File: src/rtl/y1_0_drv.sv
// y1_0_drv: issues 16-bit stimulus vectors (exhaustive sweep or LFSR walk),
// realigns the device's delayed match bit and tallies hits for one run.
module y1_0_drv #(
  parameter int RESP_LAT = 1,
  parameter int NUM_VEC  = 1024
) (
  input  logic        clk,
  input  logic        rst,
  input  logic        start,
  input  logic        mode,
  input  logic [15:0] seed,
  output logic [15:0] vec,
  output logic        vec_valid,
  input  logic        resp,
  output logic        busy,
  output logic        done,
  output logic [16:0] hit_cnt,
  output logic [15:0] first_hit,
  output logic        found
);

  typedef enum logic [1:0] {
    IDLE  = 2'd0,
    RUN   = 2'd1,
    DRAIN = 2'd2,
    DONE  = 2'd3
  } state_t;

  state_t      state_q, state_d;
  logic        mode_q, mode_d;
  logic [15:0] vec_q, vec_d;
  logic [15:0] idx_q, idx_d;
  logic [2:0]  drain_q, drain_d;
  logic [16:0] hit_q, hit_d;
  logic [15:0] first_q, first_d;
  logic        found_q, found_d;

  logic        run_w;
  logic        last_vec;
  logic [15:0] lfsr_next;
  logic [15:0] seed_fix;
  logic [15:0] dly_vec;
  logic        dly_valid;

  assign run_w     = (state_q == RUN);
  assign lfsr_next = {vec_q[14:0], vec_q[15] ^ vec_q[13] ^ vec_q[12] ^ vec_q[10]};
  // An all-zero LFSR state would lock up, so a zero seed starts at 1.
  assign seed_fix  = (seed == 16'h0000) ? 16'h0001 : seed;
  assign last_vec  = mode_q ? (idx_q == 16'(NUM_VEC - 1)) : (vec_q == 16'hFFFF);

  // Delay line pairs each issued vector with the resp that arrives RESP_LAT later.
  generate
    if (RESP_LAT == 0) begin : g_no_dly
      assign dly_vec   = vec_q;
      assign dly_valid = run_w;
    end else begin : g_dly
      logic [15:0] dl_vec_q [RESP_LAT];
      logic        dl_val_q [RESP_LAT];

      always_ff @(posedge clk) begin
        if (rst) begin
          for (int i = 0; i < RESP_LAT; i++) begin
            dl_vec_q[i] <= 16'h0000;
            dl_val_q[i] <= 1'b0;
          end
        end else begin
          dl_vec_q[0] <= vec_q;
          dl_val_q[0] <= run_w;
          for (int i = 1; i < RESP_LAT; i++) begin
            dl_vec_q[i] <= dl_vec_q[i-1];
            dl_val_q[i] <= dl_val_q[i-1];
          end
        end
      end

      assign dly_vec   = dl_vec_q[RESP_LAT-1];
      assign dly_valid = dl_val_q[RESP_LAT-1];
    end
  endgenerate

  always_comb begin
    state_d = state_q;
    mode_d  = mode_q;
    vec_d   = vec_q;
    idx_d   = idx_q;
    drain_d = drain_q;
    hit_d   = hit_q;
    first_d = first_q;
    found_d = found_q;

    // The last delayed sample lands on the same edge that leaves DRAIN/RUN.
    if (dly_valid && resp) begin
      hit_d = hit_q + 17'd1;
      if (!found_q) begin
        first_d = dly_vec;
        found_d = 1'b1;
      end
    end

    case (state_q)
      IDLE: begin
        if (start) begin
          mode_d  = mode;
          vec_d   = mode ? seed_fix : 16'h0000;
          idx_d   = 16'h0000;
          hit_d   = 17'd0;
          first_d = 16'h0000;
          found_d = 1'b0;
          state_d = RUN;
        end
      end
      RUN: begin
        if (last_vec) begin
          if (RESP_LAT == 0) begin
            state_d = DONE;
          end else begin
            state_d = DRAIN;
            drain_d = 3'(RESP_LAT - 1);
          end
        end else begin
          vec_d = mode_q ? lfsr_next : (vec_q + 16'd1);
          idx_d = idx_q + 16'd1;
        end
      end
      DRAIN: begin
        if (drain_q == 3'd0) begin
          state_d = DONE;
        end else begin
          drain_d = drain_q - 3'd1;
        end
      end
      DONE: begin
        state_d = IDLE;
      end
      default: begin
        state_d = IDLE;
      end
    endcase
  end

  always_ff @(posedge clk) begin
    if (rst) begin
      state_q <= IDLE;
      mode_q  <= 1'b0;
      vec_q   <= 16'h0000;
      idx_q   <= 16'h0000;
      drain_q <= 3'd0;
      hit_q   <= 17'd0;
      first_q <= 16'h0000;
      found_q <= 1'b0;
    end else begin
      state_q <= state_d;
      mode_q  <= mode_d;
      vec_q   <= vec_d;
      idx_q   <= idx_d;
      drain_q <= drain_d;
      hit_q   <= hit_d;
      first_q <= first_d;
      found_q <= found_d;
    end
  end

  assign vec       = vec_q;
  assign vec_valid = run_w;
  assign busy      = (state_q == RUN) || (state_q == DRAIN);
  assign done      = (state_q == DONE);
  assign hit_cnt   = hit_q;
  assign first_hit = first_q;
  assign found     = found_q;

endmodule

File: config.mk
export PLATFORM = asap7
export DESIGN_NAME = y1_0_drv
export DESIGN_NICKNAME = d
export VERILOG_FILES = /design/src/rtl/y1_0_drv.sv
export SDC_FILE = /design/constraint.sdc
export NUM_CORES = 1
export LEC_CHECK = 0
export CAP_MARGIN = 0
export CORE_ASPECT_RATIO = 2
export CORE_MARGIN = 1
export CORE_UTILIZATION = 45
export CORNER = BC
export DETAILED_ROUTE_END_ITERATION = 12
export DONT_BUFFER_PORTS = 1
export PLACE_DENSITY = 0.64
export SLEW_MARGIN = 0
export SYNTH_ARGS = -nofsm -noshare
export SYNTH_HDL_FRONTEND = slang
export SYNTH_SLANG_ARGS = --single-unit
File: constraint.sdc
# times in ps, capacitances in fF
create_clock -name clk -period 250 [get_ports clk]
set_clock_uncertainty 20 [all_clocks]
set_input_delay 25 -clock clk [delete_from_list [all_inputs] [get_ports clk]]
set_output_delay 25 -clock clk [all_outputs]
set_load 2 [all_outputs]
Word level (Yosys, flattened, before mapping)
Memories as Yosys holds them, arrays and structs flattened.
Index checks and enable logic that the tools add are counted.
- register bits: 72
- latch bits: 0
- RAM bits: 17
- bits in read-only memories: 0
- bits of input ports: 21
- output and inout port bits: 53
- word-level logic and storage cells: 74
- memories kept: 2
- memories (name ; words ; width ; read ports ; clocked after memory_dff ; wr ports ; line ; source):
    g_dly.dl_vec_q ; 1 ; 16 ; 1 ; 0 ; 1 ; 57 ; logic [15:0] dl_vec_q [RESP_LAT];
    g_dly.dl_val_q ; 1 ; 1 ; 1 ; 0 ; 1 ; 58 ; logic dl_val_q [RESP_LAT];
- add/sub/neg operators: 4
- multiply operators: 0
- div/mod/pow operators: 0
- magnitude comparators: 0
- equal/unequal tests: 10
- shift-type cells: 0
- multiplexer cells: 34
- bitwise logic cells: 3
- reductions and logical operators: 13
- operators with widths (kind ; count):
    16-bit two-way mux ; 12
    16-bit one-hot mux with 2 select lines ; 2
    17-bit two-way mux ; 3
    16-bit by 1-bit adder with 16-bit output (second input constant) ; 2
    17-bit by 1-bit adder with 17-bit output (second input constant) ; 1
    16-bit by 10-bit equality test with 1-bit output (second input constant) ; 1
    16-bit equality test (second input constant) ; 1
    16-bit logical NOT ; 1
    16-bit OR reduction ; 1
    1-bit two-way mux ; 10
    3-bit AND reduction ; 3
    2-bit inequality test (second input constant) ; 4
    2-bit one-hot mux with 4 select lines ; 1
    2-bit two-way mux ; 3
    3-bit two-way mux ; 2
    3-bit one-hot mux with 2 select lines ; 1
    2-bit equality test (second input constant) ; 2
    2-bit nonzero test ; 2
    3-bit logical NOT ; 1
    3-bit by 1-bit subtractor with 3-bit output (second input constant) ; 1
    1-bit XOR ; 3
    2-bit by 1-bit equality test with 1-bit output (second input constant) ; 1
    2-bit logical NOT ; 1
    2-bit by 1-bit inequality test with 1-bit output (second input constant) ; 1
    4 further kinds ; 4

Depth between registers and ports, before layout
Gate-level depths: netlist of run 1.
- depth in word-level cells: 6
- depth in mapped cells: 8
- mapped depth without buffers: 6

Least setup slack after synthesis of run 1
OpenSTA, ideal clock, no wires.
- kind: register to register
- start: register vec_q[0] (netlist: vec[0])
- end: register vec_q[13] (netlist: vec[13])
- setup time: 15.2 ps
- arrival time: 210.3 ps
- required time: 214.8 ps
- slack: 4.5 ps
- stages on the path, launching flop included: 9
- buffers on the path: 3
- clock period less this slack: 245.5 ps
- path through: DFFHQNx1 > BUFx6f > OR4x1 > OR3x1 > BUFx6f > OA31x2 > NAND2x2 > BUFx3 > OA211x2
- longest elaborated chain between the ends: 4
- RTL lines (what ; line ; source):
    start, declared ; 31 ; logic [15:0] vec_q, vec_d;
    start signal, assigned ; 154 ; vec_q <= vec_d;
    16-bit by 1-bit adder with 16-bit output or 16-bit equality test (tied branches) ; 121, 49 ;
    16-bit two-way mux or 1-bit two-way mux (tied branches) ; 121, 49 ;
    16-bit two-way mux or 2-bit inequality test (tied branches) ; n/a ;
    16-bit one-hot mux with 2 select lines or 3-bit AND reduction (tied branches) ; n/a ;
Parallel ways exist; a longest one is shown, timed or not. The select of a mux whose other input is x is not followed.
A chain may end at the register's enable or synchronous reset.

Final worst setup path of run 1
- start: register idx_q[3]
- end: register vec_q[8] (netlist: vec[8])
- longest elaborated chain between the ends: 4
- RTL lines (what ; line ; source):
    start, declared ; 32 ; logic [15:0] idx_q, idx_d;
    start signal, assigned ; 155 ; idx_q <= idx_d;
    16-bit by 10-bit equality test with 1-bit output ; 49 ; assign last_vec = mode_q ? (idx_q == 16'(NUM_VEC - 1)) : (vec_q == 16'hFFFF);
    1-bit two-way mux ; 49 ;
    2-bit inequality test (no line) ; n/a ;
    3-bit AND reduction (no line) ; n/a ;
No other way between the ends.

==> qor.csv, run 1 <==
stage;metric;value;unit
grt;Remaining Overflow, GRT;0;
floorplan;die width;10.7;µm
worst_setup_path;crit path launch type;register;
cells_and_area;Final Net Count;658;
sta;Slew HR;0.587;
cts;maximum clock path buffer count;2;
sta;max-slew violation count;0;
worst_setup_path;critical path peak fanout;15;
route;detailed-route via count;5447;
power;PD cells;14900;nW/µm²
synth;Seq/Total Area, Yosys;0.377;
cells_and_area;n_diodes;0;
worst_setup_path;Reg2Reg Setup Slack;0.8;ps
route;DRT iter0 DRCs;210;
min_path;Hold Path Class;in2reg;
worst_setup_path;critical path class;reg2reg;
cts;CTS tree;built;
cts;clock root cell;BUFx4;
grt;vias in the first global route;5241;
floorplan;Rows;64;
cells_and_area;Synth-to-Final Area Change;16.7;%
cts;Skew-Pair Late Insertion Delay;52;ps
floorplan;DIE HEIGHT;19.5;µm
sta;final setup fails;0;
sta;final hold viol count;1;
power;Leak Pwr;49.1;nW
worst_setup_path;RR Endpoint;vec[8];
synth;Cells after Synth;556;
cts;Reg clk slew, reported paths;25;ps
placed_design;GP Congestion;0.550;
grt;gr busiest metal;M3;
floorplan;Die ar.;209;µm²
floorplan;Core Area;150;µm²
flow_run;MaxCap Viol Count;0;
cells_and_area;multi-input logic area;35.9;µm²
grt;GRT Overall Usage;0.0978;
route;DR vias/cell;7.07;
synth;Synth cell types;32;
grt;M4 Track Usage GR;0.0293;
cells_and_area;post-route cell area;80.3;µm²
worst_setup_path;crit end category;register;
route;Antenna Nets Post-Route;0;
sta;Fmax;4010;MHz
cells_and_area;fill cell count;864;
synth;syn nets;577;
synth;mapped cell area;68.8;µm²
worst_setup_path;Worst Setup EP;vec[8];
cts;Num CTS Buffers;9;
worst_setup_path;Worst Setup SP;idx_q[3];
synth;synthesized area per cell;0.124;µm²
placed_design;# port buffers;0;
synth;Async S/R FF share, synth;0;
power;Worst VDD drop;0.00449;V
outcome;status;finished with violations;
synth;Yosys warnings;1;
synth;prevailing post-synth register cell;DFFHQNx1;
sta;RSZ-0062 raised after global routing;false;
outcome;failing checks;hold timing;
route;Pre-antenna DRT Iters;4;
route;Post-Route WL;1660;µm
grt;largest net degree at the start of global routing;35;
placed_design;Final HPWL DP;1240;µm
route;DRC;0;
route;routed length per instance;2.16;µm
cts;CTS Sinks;89;
synth;register bit count reported by yosys;89;
cells_and_area;share of cells above drive strength 1;0.330;
sta;hold slack;-0.915;ps
floorplan;I/O pins;74;
sta;period utilization;0.997;
grt;M3 usage;0.236;
sta;setup TNS;0;ps
floorplan;Starting Density;0.458;
grt;GR Util M2;0.165;
worst_setup_path;Arr. time, crit path;279;ps
cts;H-tree Lvls;3;
sta;crit path time final;249;ps
worst_setup_path;reg2reg path depth;6;
worst_setup_path;Critical Path RT;279;ps
placed_design;Placed Area;74.0;µm²
worst_setup_path;Crit Reg-Reg Startpoint;idx_q[3];
grt;first-pass GRT wire length;2580;µm
sta;Worst Tran Pin Value;132;ps
cells_and_area;Seq. cell area;26.0;µm²
## registers in the layout, indices dropped and copies added, names as in the netlist
signal and flops:
first_hit 16, g_dly.dl_val_q 1, hit_cnt 17, mode_q 1, idx_q 16, vec 16
g_dly.dl_vec_q 16, found 1, drain_q 3, state_q 2
## synth_stat cells (9+ instances only)
library cell	n	area, µm²
DFFHQNx1	89	26.0
OR4x1	19	1.94
AND3x1	34	2.97
OR2x2	9	0.787
OAI21x1	11	1.28
AO32x1	15	1.75
AND2x2	14	1.22
OR5x1	10	1.17
OA21x2	12	1.22
OA211x2	39	4.55
AO21x1	26	2.27
AND4x1	10	1.02
NOR2x1	26	2.27
NAND2x1	34	2.97
INVx1	93	4.07
BUFx2	30	2.19
OR3x1	31	2.71
## worst min-delay path by stage
| stage | startpoint | to | slack [ps] | cells after the start |
|---|---|---|---|---|
| after floorplan | seed[0] | vec[0] | 13 | 2 |
| after global placement | rst | state_q[1] | 10 | 1 |
| after detailed placement | rst | g_dly.dl_vec_q[0][1] | 8 | 1 |
| after CTS | seed[15] | vec[0] | 0.09 | 5 |
| after global routing | seed[15] | vec[0] | 2 | 5 |
| final | seed[15] | vec[0] | -0.9 | 5 |
## cell type report
type                            instances  area share
Inverter                               93      0.0510
Tap cell                              128      0.0465
Clock buffer                           12      0.0192
Multi-Input combinational cell        338       0.447
Clock inverter                          4     0.00490
Sequential cell                        89       0.323
Timing Repair Buffer                  106       0.108
## cell usage in the layout (no fill, tap or decap), types with 2 or more instances in the layout
cell,Yosys,final
INVx1,93,91
DFFHQNx1,89,88
BUFx2,30,58
BUFx3,3,45
OA211x2,39,39
NAND2x1,34,34
AND3x1,34,34
OR3x1,31,31
NOR2x1,26,26
AO21x1,26,26
OR4x1,19,19
AO32x1,15,15
AND2x2,14,14
OA21x2,12,12
OAI21x1,11,11
AND4x1,10,10
OR5x1,10,10
OR2x2,9,9
BUFx4,0,9
XNOR2x2,8,8
AO221x1,8,8
AOI221x1,6,6
AOI211x1,6,6
AND5x1,5,5
NAND3x1,4,4
BUFx6f,3,4
NOR3x1,3,3
INVx2,0,2
OA31x2,2,2
AOI21x1,2,2
INVx5,0,2
## critical path: stages (launching register included)
cell	delay [ps]
DFFHQNx1	49
OR4x1	42
NOR3x1	23
NAND3x1	30
NAND2x2	36
AOI221x1	20
BUFx2	20
## metal layers
layer | routed length, µm | vias up | part of all wire
M7 | 0 | - | 0
M6 | 0 | 0 | 0
M5 | 73 | 0 | 0.044
M4 | 138 | 63 | 0.083
M3 | 961 | 321 | 0.58
M2 | 488 | 2944 | 0.29
M1 | - | 2119 | -
## through the flow
stage	utilization	setup slack, ps	hold WS (ps)	instances	power [W]
6_report	0.535	0.791	-0.915	770	0.00120
5_1_grt	0.535	0.528	2.08	770	0.00123
4_1_cts	0.533	4.08	0.0919	766	0.00120
3_5_place_dp	0.493	4.60	8.11	695	0.000814
3_3_place_gp	0.493	7.58	9.94	695	0.000813
2_1_floorplan	-	4.53	12.9	556	0.000781
## logic make-up after synthesis
logic type      share of synthesized area
buf+inv                             0.101
flops                               0.377
compound gates                      0.228
simple gates                        0.275
xor+xnor                           0.0186
## where the power goes
group          switching [W]  leakage [nW]  internal, W
Sequential         0.0000150          14.6     0.000565
Clock               0.000207          1.58     0.000167
Combinational       0.000130          32.9     0.000115
## repair_timing
action	4_1_cts	5_1_grt
endpoints found under the setup margin	1	3
cloned	0	0
hold endpoints to repair	49	2
pin swaps	0	2
hold buffers	55	2
setup buffers	0	2
gates resized for setup	2	1
(Power assumes the default switching activity.)
==> run 2, diff against run 1 <==
Settings changed: SETUP_SLACK_MARGIN set to 40.0.
==> run 2 against run 1 <==
The flow still finishes with violations (hold timing). Cell count rose by 6.2%. Sequential cell count stayed put. Design area is 7.1% higher. Maximum frequency rose by 11%. Global-route usage rose by 0.28 points. Register-to-register slack better by 25 ps. Clock power shrank 7.8%. Sequential power is essentially flat. Critical endpoint is now vec[0]. Highest routed layer unchanged.
==> qor.csv, run 2 (synthesis results as in run 1) <==
stage;metric;value;unit;change
outcome;status;finished with violations;;
outcome;failing checks;hold timing;;
cells_and_area;n_diodes;0;;unchanged
worst_setup_path;Critical Path RT;267;ps;-12 ps
sta;setup TNS;0;ps;unchanged
min_path;Hold Path Class;in2reg;;
sta;RSZ-0062 raised after global routing;true;;
floorplan;Die ar.;209;µm²;unchanged
cts;H-tree Lvls;3;;unchanged
sta;hold slack;-0.951;ps;-0.0364 ps
cells_and_area;Final Net Count;707;;+7.4%
floorplan;Rows;64;;unchanged
flow_run;MaxCap Viol Count;0;;unchanged
route;DR vias/cell;6.99;;-1.2%
cts;Reg clk slew, reported paths;21;ps;-5 ps
sta;Worst Tran Pin Value;133;ps;+0.810 ps
sta;Slew HR;0.584;;-0.00253
power;Leak Pwr;56.9;nW;+16%
cells_and_area;Synth-to-Final Area Change;25.0;%;
cts;CTS Sinks;89;;unchanged
cells_and_area;commonest cells after routing, fill and taps aside;INVx1 (90), DFFHQNx1 (87), BUFx3 (78), BUFx2 (60), OA211x2 (39);;
floorplan;Core Area;150;µm²;unchanged
floorplan;die width;10.7;µm;unchanged
cells_and_area;number of flip-flops in the largest register;17;;unchanged
floorplan;DIE HEIGHT;19.5;µm;unchanged
grt;vias in the first global route;5311;;+1.3%
sta;final setup fails;0;;unchanged
cts;Skew-Pair Late Insertion Delay;49;ps;-3 ps
worst_setup_path;critical path peak fanout;11;;-4
floorplan;I/O pins;74;;unchanged
placed_design;# port buffers;0;;unchanged
placed_design;Placement Setup Slack;8.78;ps;+4.18 ps
route;Antenna Nets Post-Route;0;;unchanged
route;routed length per instance;2.14;µm;-0.65%
worst_setup_path;crit end category;register;;
cells_and_area;share of cells above drive strength 1;0.397;;+0.0669
grt;GRT Overall Usage;0.101;;+0.00276
sta;period utilization;0.898;;-0.0990
cts;CTS tree;built;;
worst_setup_path;crit path launch type;register;;
route;Pre-antenna DRT Iters;5;;+1
worst_setup_path;Reg2Reg Setup Slack;26;ps;+25 ps
cts;Num CTS Buffers;9;;unchanged
route;DRC;0;;unchanged
worst_setup_path;Arr. time, crit path;242;ps;-37 ps
sta;setup ws final;25.5;ps;+24.7 ps
cells_and_area;most common cell after layout, fill and taps aside;INVx1;;
floorplan;Starting Density;0.458;;unchanged
grt;largest net degree at the start of global routing;35;;unchanged
route;DRT iter0 DRCs;164;;-22%
grt;first-pass GRT wire length;2610;µm;+1.2%
placed_design;GP Congestion;0.556;;+0.96%
route;Post-Route WL;1750;µm;+5.5%
sta;final hold viol count;1;;unchanged
power;Worst VDD drop;0.00361;V;-20%
grt;Remaining Overflow, GRT;0;;unchanged
route;detailed-route via count;5718;;+5.0%
sta;max-slew violation count;0;;unchanged
sta;Fmax;4460;MHz;+11%
worst_setup_path;critical path class;reg2reg;;
placed_design;Final HPWL DP;1260;µm;+2.2%
sta;crit path time final;224;ps;-24.7 ps
power;PD cells;14000;nW/µm²;-6.3%
cts;clock root cell;BUFx4;;
cts;maximum clock path buffer count;2;;unchanged
==> run 2: cell count changes in the layout (fill, tap and decap cells not counted), sizes merged <==
cell | previous run | this run
BUF | 118 | 167
INV | 97 | 96
==> run 2: per-stage QoR <==
| stage | hold slack [ps] | util | area (µm²) | cells | total power, W |
|---|---|---|---|---|---|
| floorplan | 12.9 | - | 69.0 | 556 | 0.000783 |
| global placement | 11.3 | 0.493 | 74.0 | 695 | 0.000810 |
| detailed placement | 11.2 | 0.493 | 74.0 | 695 | 0.000812 |
| CTS | 0.0268 | 0.557 | 83.7 | 797 | 0.00119 |
| global route | 0.580 | 0.572 | 86.0 | 818 | 0.00123 |
| finish | -0.951 | 0.572 | 86.0 | 818 | 0.00120 |
==> run 2: power by group <==
part / internal [W] / switching, W / total (W)
registers: 0.000565 / 0.0000137 / 0.000579
clock network: 0.000154 / 0.000190 / 0.000344
logic: 0.000138 / 0.000141 / 0.000279
total: 0.000857 / 0.000345 / 0.00120
==> run 2: worst max-delay path, stage by stage, from the launching register on <==
cell and delay (ps):
DFFHQNx1 48, OR4x1 40, NOR3x1 17, NAND3x1 22, BUFx6f 23, OA211x2 30
AOI221x1 11
==> run 2: layer usage <==
metal	GRT usage	vias up	wire length, µm	part of all wire
M1	-	2215	-	-
M2	0.171	3029	510	0.29
M3	0.235	398	1000	0.57
M4	0.0305	76	158	0.090
M5	0.0454	0	82	0.047
M6	0	0	0	0
M7	0	-	0	0
==> run 2: layout make-up <==
class,instances,area [µm²]
clock buffer,12,1.46
clock inverter,3,0.277
fill,782,64.2
inverter,93,4.14
multi-input combinational,338,36.7
sequential,89,26.0
tap,128,3.73
timing repair buffer,155,13.7
==> run 2: worst paths after layout <==
kind / startpoint / to / cells past startpoint
worst max-delay path: idx_q[3] / vec[0] / 6
worst min-delay path: seed[9] / vec[0] / 5
worst max register to register: idx_q[3] / vec[0] / 6
worst min register to register: idx_q[9] / idx_q[9] / 1
==> run 2: timing repair <==
action,in CTS,in global routing
endpoints found under the hold margin,48,4
pin swaps,24,21
setup buffers,31,17
gates resized for setup,21,10
endpoints found under the setup margin,72,69
hold buffers,55,3
gates cloned,1,1
==> run 3, diff against run 2 <==
Settings changed: PLACE_DENSITY 0.64 to unset, PLACE_DENSITY_LB_ADDON set to 0.2.
==> run 3 against run 2 <==
The run now ends clean. Maximum frequency decreased by 0.82%. Total power decreased by 2.4%. Routed wire length fell by 0.46%. Combinational power is 1% higher. Design area is 0.63% higher. Sequential cell count stayed put. Core utilization is 0.36 points higher. Sequential power is essentially flat. Register-to-register slack worse by 2 ps. Worst setup slack worse by 1.9 ps. Critical endpoint is now vec[13]. Highest routed layer unchanged.
==> qor.csv, run 3 (synthesis results as in run 1) <==
stage;metric;value;unit;change
power;PD cells;13500;nW/µm²;-3.0%
worst_setup_path;CP top delay family;simple AND/OR/NAND/NOR gates;;
route;DR vias/cell;6.89;;-1.4%
cells_and_area;final std cells w/o fill;832;;+1.7%
power;register share of total power;0.494;;+0.012
cts;maximum clock path buffer count;2;;unchanged
power;Clock power frac;0.264;;-0.022
route;Pre-antenna DRT Iters;4;;-1
grt;Remaining Overflow, GRT;0;;unchanged
route;DRC;0;;unchanged
cts;Skew-Pair Late Insertion Delay;50;ps;about the same
sta;final setup fails;0;;unchanged
placed_design;GP Congestion;0.555;;-0.16%
route;DRT iter0 DRCs;160;;-2.4%
cts;clock root cell;BUFx4;;
floorplan;Die ar.;209;µm²;unchanged
cts;CTS tree;built;;
cells_and_area;fill cell count;804;;+2.8%
grt;largest net degree at the start of global routing;35;;unchanged
cells_and_area;Synth-to-Final Area Change;25.7;%;
placed_design;Cells after DPL;697;;+0.29%
floorplan;Starting Density;0.458;;unchanged
floorplan;I/O pins;74;;unchanged
power;Switching Power;0.000347;W;+0.53%
grt;GRT Overall Usage;0.103;;+0.00239
sta;Worst Tran Pin Value;135;ps;+2.49 ps
sta;period utilization;0.905;;+0.00747
sta;RSZ-0062 raised after global routing;true;;
cts;Reg clk slew, reported paths;20;ps;about the same
min_path;Hold Path Class;in2reg;;
cells_and_area;n_diodes;0;;unchanged
cells_and_area;multi-input logic area;36.6;µm²;-0.12%
cells_and_area;most common cell after layout, fill and taps aside;INVx1;;
worst_setup_path;critical path, cell by cell;AND3x1, OR4x1, OA31x2, BUFx6f, NAND2x2, BUFx6f, OA211x2;;
cells_and_area;commonest cells after routing, fill and taps aside;INVx1 (90), DFFHQNx1 (87), BUFx2 (80), BUFx3 (72), OA211x2 (39);;
route;Post-Route WL;1750;µm;-0.46%
worst_setup_path;crit-path most repeated cell;BUFx6f;;
worst_setup_path;crit end category;register;;
worst_setup_path;max incr delay on CP;55;ps;+7 ps
worst_setup_path;Critical Path RT;272;ps;+5 ps
flow_run;MaxCap Viol Count;0;;unchanged
worst_setup_path;Slowest-stage cell, CP;DFFHQNx2;;
sta;max-slew violation count;0;;unchanged
power;P_int;0.000825;W;-3.6%
route;detailed-route via count;5733;;+0.26%
floorplan;die width;10.7;µm;unchanged
sta;setup TNS;0;ps;unchanged
cells_and_area;Final Net Count;720;;+1.8%
sta;Fmax;4420;MHz;-0.82%
cts;CTS Sinks;89;;unchanged
floorplan;DIE HEIGHT;19.5;µm;unchanged
placed_design;Final HPWL DP;1230;µm;-2.1%
sta;final hold viol count;0;;-1
worst_setup_path;Arr. time, crit path;248;ps;+7 ps
sta;Slew HR;0.577;;-0.00778
power;Leak Pwr;57.0;nW;+0.15%
power;Worst VDD drop;0.00329;V;-8.8%
worst_setup_path;CP Buf/Inv Count;2;;+1
worst_setup_path;critical path class;reg2reg;;
cells_and_area;number of flip-flops in the largest register;17;;unchanged
cells_and_area;Seq. cell area;26.0;µm²;unchanged
worst_setup_path;crit path launch type;register;;
placed_design;# port buffers;0;;unchanged
cells_and_area;post-route cell area;86.5;µm²;+0.63%
floorplan;Rows;64;;unchanged
route;routed length per instance;2.10;µm;-2.1%
floorplan;Core Area;150;µm²;unchanged
worst_setup_path;critical path peak fanout;6;;-5
power;sw frac;0.296;;+0.00874
cts;Num CTS Buffers;9;;unchanged
grt;vias in the first global route;5398;;+1.6%
route;Antenna Nets Post-Route;0;;unchanged
grt;first-pass GRT wire length;2680;µm;+2.7%
power;Combinational Power Share;0.241;;+0.009
outcome;status;finished, final reports clean;;
sta;crit path time final;226;ps;+1.87 ps
cells_and_area;share of cells above drive strength 1;0.408;;+0.0106
cts;H-tree Lvls;3;;unchanged
placed_design;Placed Area;74.1;µm²;+0.16%
-- run 3: cell count changes in the layout (fill, tap and decap cells not counted), sizes merged --
| cell | previous run | this run |
|---|---|---|
| BUF | 167 | 180 |
| INV | 96 | 97 |
-- run 3: path summary, 6_finish.rpt --
| kind | start | to | slack, ps | cells after the start |
|---|---|---|---|---|
| hold reg to reg | idx_q[6] | idx_q[6] | 20 | 1 |
| setup / recovery | state_q[1] | vec[13] | 24 | 7 |
| setup reg to reg | state_q[1] | vec[13] | 24 | 7 |
| hold / removal | seed[6] | vec[6] | 2 | 4 |
-- run 3: final cells by class --
type | count | share of cell area
multi-input combinational | 338 | 0.423
tap | 128 | 0.0431
inverter | 93 | 0.0477
sequential | 89 | 0.300
clock buffer | 12 | 0.0142
clock inverter | 4 | 0.00371
timing repair buffer | 168 | 0.168
-- run 3: worst reg2reg max path, stage delays in order (launching register included) --
cell	delay, ps
DFFHQNx2	55
AND3x1	21
OR4x1	30
OA31x2	23
BUFx6f	17
NAND2x2	14
BUFx6f	17
OA211x2	22
-- run 3: stage by stage --
step           hold slack, ps  worst slack (ps)  utilization  total power (W)
2_1_floorplan            12.9              8.74            -         0.000783
3_3_place_gp             10.6              11.3        0.493         0.000813
3_5_place_dp             10.3              5.92        0.493         0.000814
4_1_cts                 0.534              28.7        0.570          0.00117
5_1_grt                  1.12              21.1        0.576          0.00120
6_report                 2.31              23.7        0.576          0.00117
-- run 3: repair_timing --
action | 4_1_cts | 5_1_grt
endpoints found under the hold margin | 50 | 3
pin swaps | 39 | 11
hold buffers | 75 | 3
setup buffers | 34 | 5
endpoints found under the setup margin | 72 | 44
cloned | 2 | 0
resized for setup | 23 | 7
-- run 3: power by group through the flow --
stage | Clock [W] | Sequential, W | Combinational, W
after floorplan | 0 | 0.000603 | 0.000180
after global placement | 0 | 0.000601 | 0.000213
after detailed placement | 0 | 0.000601 | 0.000214
after CTS | 0.000314 | 0.000579 | 0.000274
after global routing | 0.000331 | 0.000580 | 0.000293
final | 0.000310 | 0.000580 | 0.000283
-- run 3: layer usage --
metal	routed length, µm	GRT usage	up-vias
M3	994	0.242	340
M6	0	0	0
M4	155	0.0337	72
M2	509	0.178	3080
M7	0	0	-
M5	85	0.0396	0
M1	-	-	2241
